**src/rtl/ptp_tsq_multi.sv**
```systemverilog
`timescale 1ns/1ps
// ptp_tsq_multi: per-channel PTP timestamp FIFOs with a host register window
// for popping {info, sec, ns} snapshots and monitoring overflow.
module ptp_tsq_multi #(
    parameter int CHANNELS    = 2,
    parameter int DEPTH_LOG2  = 4,
    parameter int DROP_OLDEST = 0
) (
    input  logic                   clk,
    input  logic                   rst_n,
    input  logic [CHANNELS-1:0]    ts_valid,
    input  logic [CHANNELS*48-1:0] ts_sec,
    input  logic [CHANNELS*32-1:0] ts_ns,
    input  logic [CHANNELS*16-1:0] ts_info,
    input  logic                   wr_in,
    input  logic                   rd_in,
    input  logic [7:0]             addr_in,
    input  logic [31:0]            data_in,
    output logic [31:0]            data_out
);
    localparam int DEPTH = 1 << DEPTH_LOG2;
    localparam int CW    = DEPTH_LOG2 + 1;

    logic [4:0]  off;
    logic [31:0] rv [8];
    logic        unused_data;

    assign off         = addr_in[4:0];
    assign unused_data = ^data_in[31:3];

    for (genvar c = 0; c < 8; c++) begin : g_ch
        if (c < CHANNELS) begin : g_on
            logic [95:0]           mem [DEPTH];
            logic [95:0]           snap;
            logic [DEPTH_LOG2-1:0] wr_ptr, rd_ptr;
            logic [CW-1:0]         count;
            logic [7:0]            drop;
            logic                  ovf_flag, snap_valid;
            logic                  sel, flush, clr, pop, full, empty, pop_ok, ovf, push, adv_rd;
            logic [31:0]           status;

            always_comb begin
                sel    = wr_in && addr_in[7:5] == 3'(c) && off == 5'h04;
                flush  = sel && data_in[0];
                clr    = sel && data_in[1];
                pop    = sel && data_in[2];
                full   = count == CW'(DEPTH);
                empty  = count == '0;
                pop_ok = pop && !empty;
                // a full queue only overflows when no pop frees a slot this cycle
                ovf    = ts_valid[c] && !flush && full && !pop_ok;
                push   = ts_valid[c] && !flush && (!ovf || DROP_OLDEST != 0);
                adv_rd = pop_ok || (ovf && DROP_OLDEST != 0);
                status = {drop, 4'b0, snap_valid, ovf_flag, full, empty, 7'b0, 9'(count)};
            end

            always_ff @(posedge clk)
                if (push) mem[wr_ptr] <= {ts_info[c*16 +: 16], ts_sec[c*48 +: 48], ts_ns[c*32 +: 32]};

            always_ff @(posedge clk or negedge rst_n) begin
                if (!rst_n) begin
                    wr_ptr     <= '0;
                    rd_ptr     <= '0;
                    count      <= '0;
                    snap       <= '0;
                    snap_valid <= 1'b0;
                    ovf_flag   <= 1'b0;
                    drop       <= '0;
                end else begin
                    if (flush) begin
                        wr_ptr     <= '0;
                        rd_ptr     <= '0;
                        count      <= '0;
                        snap_valid <= 1'b0;
                    end else begin
                        if (push) wr_ptr <= wr_ptr + DEPTH_LOG2'(1);
                        if (adv_rd) rd_ptr <= rd_ptr + DEPTH_LOG2'(1);
                        count <= count + CW'(push) - CW'(adv_rd);
                        if (pop) snap_valid <= pop_ok;
                        if (pop_ok) snap <= mem[rd_ptr];
                    end
                    if (clr) begin
                        ovf_flag <= 1'b0;
                        drop     <= '0;
                    end else if (ovf) begin
                        ovf_flag <= 1'b1;
                        if (drop != 8'hff) drop <= drop + 8'd1;
                    end
                end
            end

            assign rv[c] = off == 5'h00 ? status :
                           off == 5'h08 ? snap[95:64] :
                           off == 5'h0c ? snap[63:32] :
                           off == 5'h10 ? snap[31:0] : '0;
        end else begin : g_off
            assign rv[c] = '0;
        end
    end

    always_ff @(posedge clk or negedge rst_n)
        if (!rst_n) data_out <= '0;
        else if (rd_in) data_out <= rv[addr_in[7:5]];
endmodule
```
**config.mk**
```make
export PLATFORM = asap7
export DESIGN_NAME = ptp_tsq_multi
export DESIGN_NICKNAME = d
export VERILOG_FILES = /design/src/rtl/ptp_tsq_multi.sv
export SDC_FILE = /design/constraint.sdc
export NUM_CORES = 2
export LEC_CHECK = 0
export BUFFER_PORTS_ARGS = -buffer_cell BUFx3_ASAP7_75t_R
export CAP_MARGIN = 20
export CORE_MARGIN = 1.2
export CORE_UTILIZATION = 55
export CORNER = BC
export DETAILED_ROUTE_END_ITERATION = 10
export PLACE_DENSITY = 0.77
export SLEW_MARGIN = 20
export SYNTH_ARGS = -nofsm -noshare
export SYNTH_HDL_FRONTEND = slang
export SYNTH_SLANG_ARGS = --single-unit
```
**constraint.sdc**
```tcl
# times in ps, capacitances in fF
create_clock -name clk -period 307 [get_ports clk]
set_clock_uncertainty 15 [all_clocks]
set_input_delay 61.4 -clock clk [delete_from_list [all_inputs] [get_ports clk]]
set_output_delay 61.4 -clock clk [all_outputs]
set_load 1 [all_outputs]
```
==> flow_summary.toml <==
[status]
status = "finished with violations"
failed_checks = "setup timing"

[floorplanning]
die_h_um = 66.5
die_x_um = 66.5
core_mm2 = 0.00408
io_pins = 270
rows = 236
dieArea_mm2 = 0.00442
start_util_pct = 55.4

[layout]
finalInstanceArea_mm2 = 0.00247
ff_latch_area_um2 = 998
multi_input_area_mm2 = 0.00105
fillers = 19800
utilization_pct = 60.4
syn2layout_area_growth_pct = 9.13
antenna_cells = 0
fin_nets = 19300
drive_gt1_share_pct = 24.4

[sta]
finalSetupViolations = 1
slew_violations = 0
rsz0062_at_grt = "false"
fmaxAchievable_mhz = 3240
fin_crit_sh_pct = 100
max_slew_margin_pct = 46.3
hold_viol = 0
fin_tns_setup_ps = -1.18
period_needed_ps = 308
worst_pin_slew_ps = 172
finalWorstSetupSlack_ps = -1.18

[critical_path]
endpoint_kind = "flip-flop"
r2r_cells = 8
r2r-start = "g_ch[0].g_on.rd_ptr[0]"
crit_start = "g_ch[0].g_on.rd_ptr[0]"
rr_endpoint = "g_ch[0].g_on.snap[28]"
cp_num_buf_inv = 2
cp_slowest_cell = "DFFASRHQNx1"
worstPathRequired_ps = 376
critPathCapture = "g_ch[0].g_on.snap[28]"
start_kind = "flip-flop"
crit_family = "compound AO/OA/AOI/OAI gates"
crit_type = "reg -> reg"
cpMostUsedCell = "AOI21x1"
critPathMaxStageDelay_ps = 49
crit_chain = "BUFx6f, BUFx24, NAND2x1, OA211x2, OR3x1, AO21x1, AOI21x1, AOI21x1"
cp_max_fo = 92
r2r_slack_ps = -1
arrival_ps = 377
cp_num_cells = 8

[yosys]
syn-cell-area_mm2 = 0.00226
async_flop_share_pct = 8.08
synthTopCellsByArea = "DFFHQNx1, AO21x1, NOR2x1"
ys_ff_latch = 3342
synth_top_cell_area_share_pct = 39.6
yosysTopAreaCell = "DFFHQNx1"
ys.flop_type = "DFFHQNx1"
yosysWarnings = 1
synth-seq-area-share_pct = 44.2
ys_types = 39
avgSynthCellArea_um2 = 0.127
synth_cells = 17900

[pwr]
p_leak_nw = 1590
comb_power_share_pct = 34.0
p_sw_share_pct = 29.6
switching_power_mw = 23.4
total_power_mw = 79.2
vdd_ir_drop_max_uv = 16000
internal_power_mw = 55.7
sequentialPowerShare_pct = 47.8
power_frac_clock_pct = 18.2
pwr_density_cell_mw_per_mm2 = 32100

[clocking]
cts.sink_count = 3342
htree_num_levels = 4
cts_tree = "done"
numCtsBuffers = 171
clockRootBuffer = "BUFx16f"
path_clk_slew_ps = 24
cts_resized = 0
max-clock-path-buffers = 4
clk_latency_ps = 107

[grt]
busiest_layer = "M2"
gr-usage-m2_pct = 31.9
grtUsagem4_pct = 3.19
grt_usage_pct = 13.5
grt_start_max_net_pins = 116
gr-usage-m3_pct = 28.7
first_global_vias = 136000
grt_pass1_wl_um = 77000
overflow = 0

[routing]
drtAntennaViolNets = 0
via_per_inst = 7.91
first_iter_violations = 4479
finalWirelength_um = 51700
drc_errors = 0
vias = 157000
dr.pass1.iters = 6
post_drt_wl_per_cell_um = 2.60

[placement]
placed_area_mm2 = 0.00230
place_congestion = 0.598
io_buffers = 240
place_hpwl_um = 34500

[min_path]
worstHoldStart = "ts_ns[3]"
worst_hold_path_type = "in -> reg"

[run]
drv_cap = 0
-- kinds of logic (layout without fill, tap and decap cells) --
logic type / Yosys count / count (layout) / share of synthesized area, %
AOI/OAI and AO/OA: 5326 / 5326 / 23.4
xor gates and xnor gates: 22 / 22 / 0.156
adders and majority gates: 2 / 2 / 0.0181
buffers and inverters: 3305 / 4321 / 9.45
DFF: 3342 / 3342 / 44.2
other: 1 / 270 / 0.00194
and+or+nand+nor: 5861 / 5861 / 22.8
-- cell usage in the layout, fill, tap and decap left out, types with 61 or more instances in the layout --
master       Yosys  layout
INVx1         1707    1701
AO21x1        3142    3142
NAND2x1       1749    1748
OA21x2         294     294
BUFx24           0     165
BUFx6f          90     528
DFFASRHQNx1    270     270
AOI21x1        219     219
OA22x2          61      61
DFFHQNx1      3072    3072
TIEHIx1          1     270
BUFx3          251     720
BUFx2         1177    1087
OA211x2       1537    1537
AND3x1         214     212
NOR2x1        2895    2893
OR3x1          883     879
-- synth_stat cells, types with 5 or more instances --
cell,number
AND2x2,52
AND3x1,214
AND4x1,27
AND4x2,6
AND5x1,8
AO21x1,3142
AOI21x1,219
BUFx12f,60
BUFx2,1177
BUFx3,251
BUFx4f,19
BUFx6f,90
DFFASRHQNx1,270
DFFHQNx1,3072
INVx1,1707
NAND2x1,1749
NOR2x1,2895
OA211x2,1537
OA21x2,294
OA222x2,34
OA22x2,61
OAI21x1,17
OAI22x1,16
OR2x2,10
OR3x1,883
OR4x1,9
OR5x1,5
XNOR2x2,18
-- cell type report --
class | count | area share [%]
Clock buffer | 256 | 3.50
Clock inverter | 48 | 0.245
Inverter | 1707 | 3.03
Multi-Input combinational cell | 11200 | 42.5
Sequential cell | 3342 | 40.5
Tap cell | 710 | 0.840
Tie cell | 270 | 0.479
Timing Repair Buffer | 2310 | 8.87
-- worst register-to-register path: cells and delay by family (launching register included) --
family,cells,stage delay [ps]
and+or+nand+nor,2,90
AOI/OAI and AO/OA,4,68
buffers and inverters,2,64
DFF,1,49
-- layer usage --
layer  share of wire [%]  vias to the layer above  wire (µm)
M1                     -                    60700          -
M2                    35                    85900      18000
M3                    50                     9696      26000
M4                    13                      644       6760
M5                   1.8                       20        942
M6                 0.025                        2         13
M7                 0.012                        -          6
-- worst min-delay path by stage --
stage | to | depth (start not counted)
2_1_floorplan | data_out[10] | 1
3_3_place_gp | data_out[10] | 1
3_5_place_dp | data_out[10] | 1
4_1_cts | g_ch[0].g_on.mem[13][48] | 5
5_1_grt | g_ch[0].g_on.mem[6][44] | 5
6_report | g_ch[0].g_on.mem[2][3] | 6
-- power by group through the flow --
stage | Combinational, mW | Clock (mW) | Sequential (mW)
after floorplan | 23.7 | 0 | 37.8
after global placement | 25.5 | 0 | 38.3
after detailed placement | 25.8 | 0 | 38.4
after CTS | 26.7 | 14.4 | 37.9
after global routing | 28.1 | 14.9 | 38.3
final | 26.9 | 14.4 | 37.9
-- registers in the layout, summed over array words and instances (netlist names), 8 cells and up --
signal            count
g_ch.g_on.mem      3072
g_ch.g_on.snap      192
data_out             32
g_ch.g_on.drop       16
g_ch.g_on.count      10
g_ch.g_on.rd_ptr      8
g_ch.g_on.wr_ptr      8
-- stage by stage --
step / worst slack, ps / hold WS (ps) / cells
final: -1.18 / 20.1 / 19900
after global placement: -28.9 / 22.5 / 18500
after detailed placement: -30.9 / 23.1 / 18500
after floorplan: -8.17 / 21.2 / 18100
after global routing: 1.94 / 12.4 / 19900
after CTS: 5.31 / 0.00670 / 19800
-- what timing repair did --
action                                   CTS  global route
hold buffers                            1058             0
endpoints found under the setup margin     0            22
endpoints found under the hold margin   3399             0
setup buffers                              0             6
Note: power is estimated with default switching activity, not from simulation.
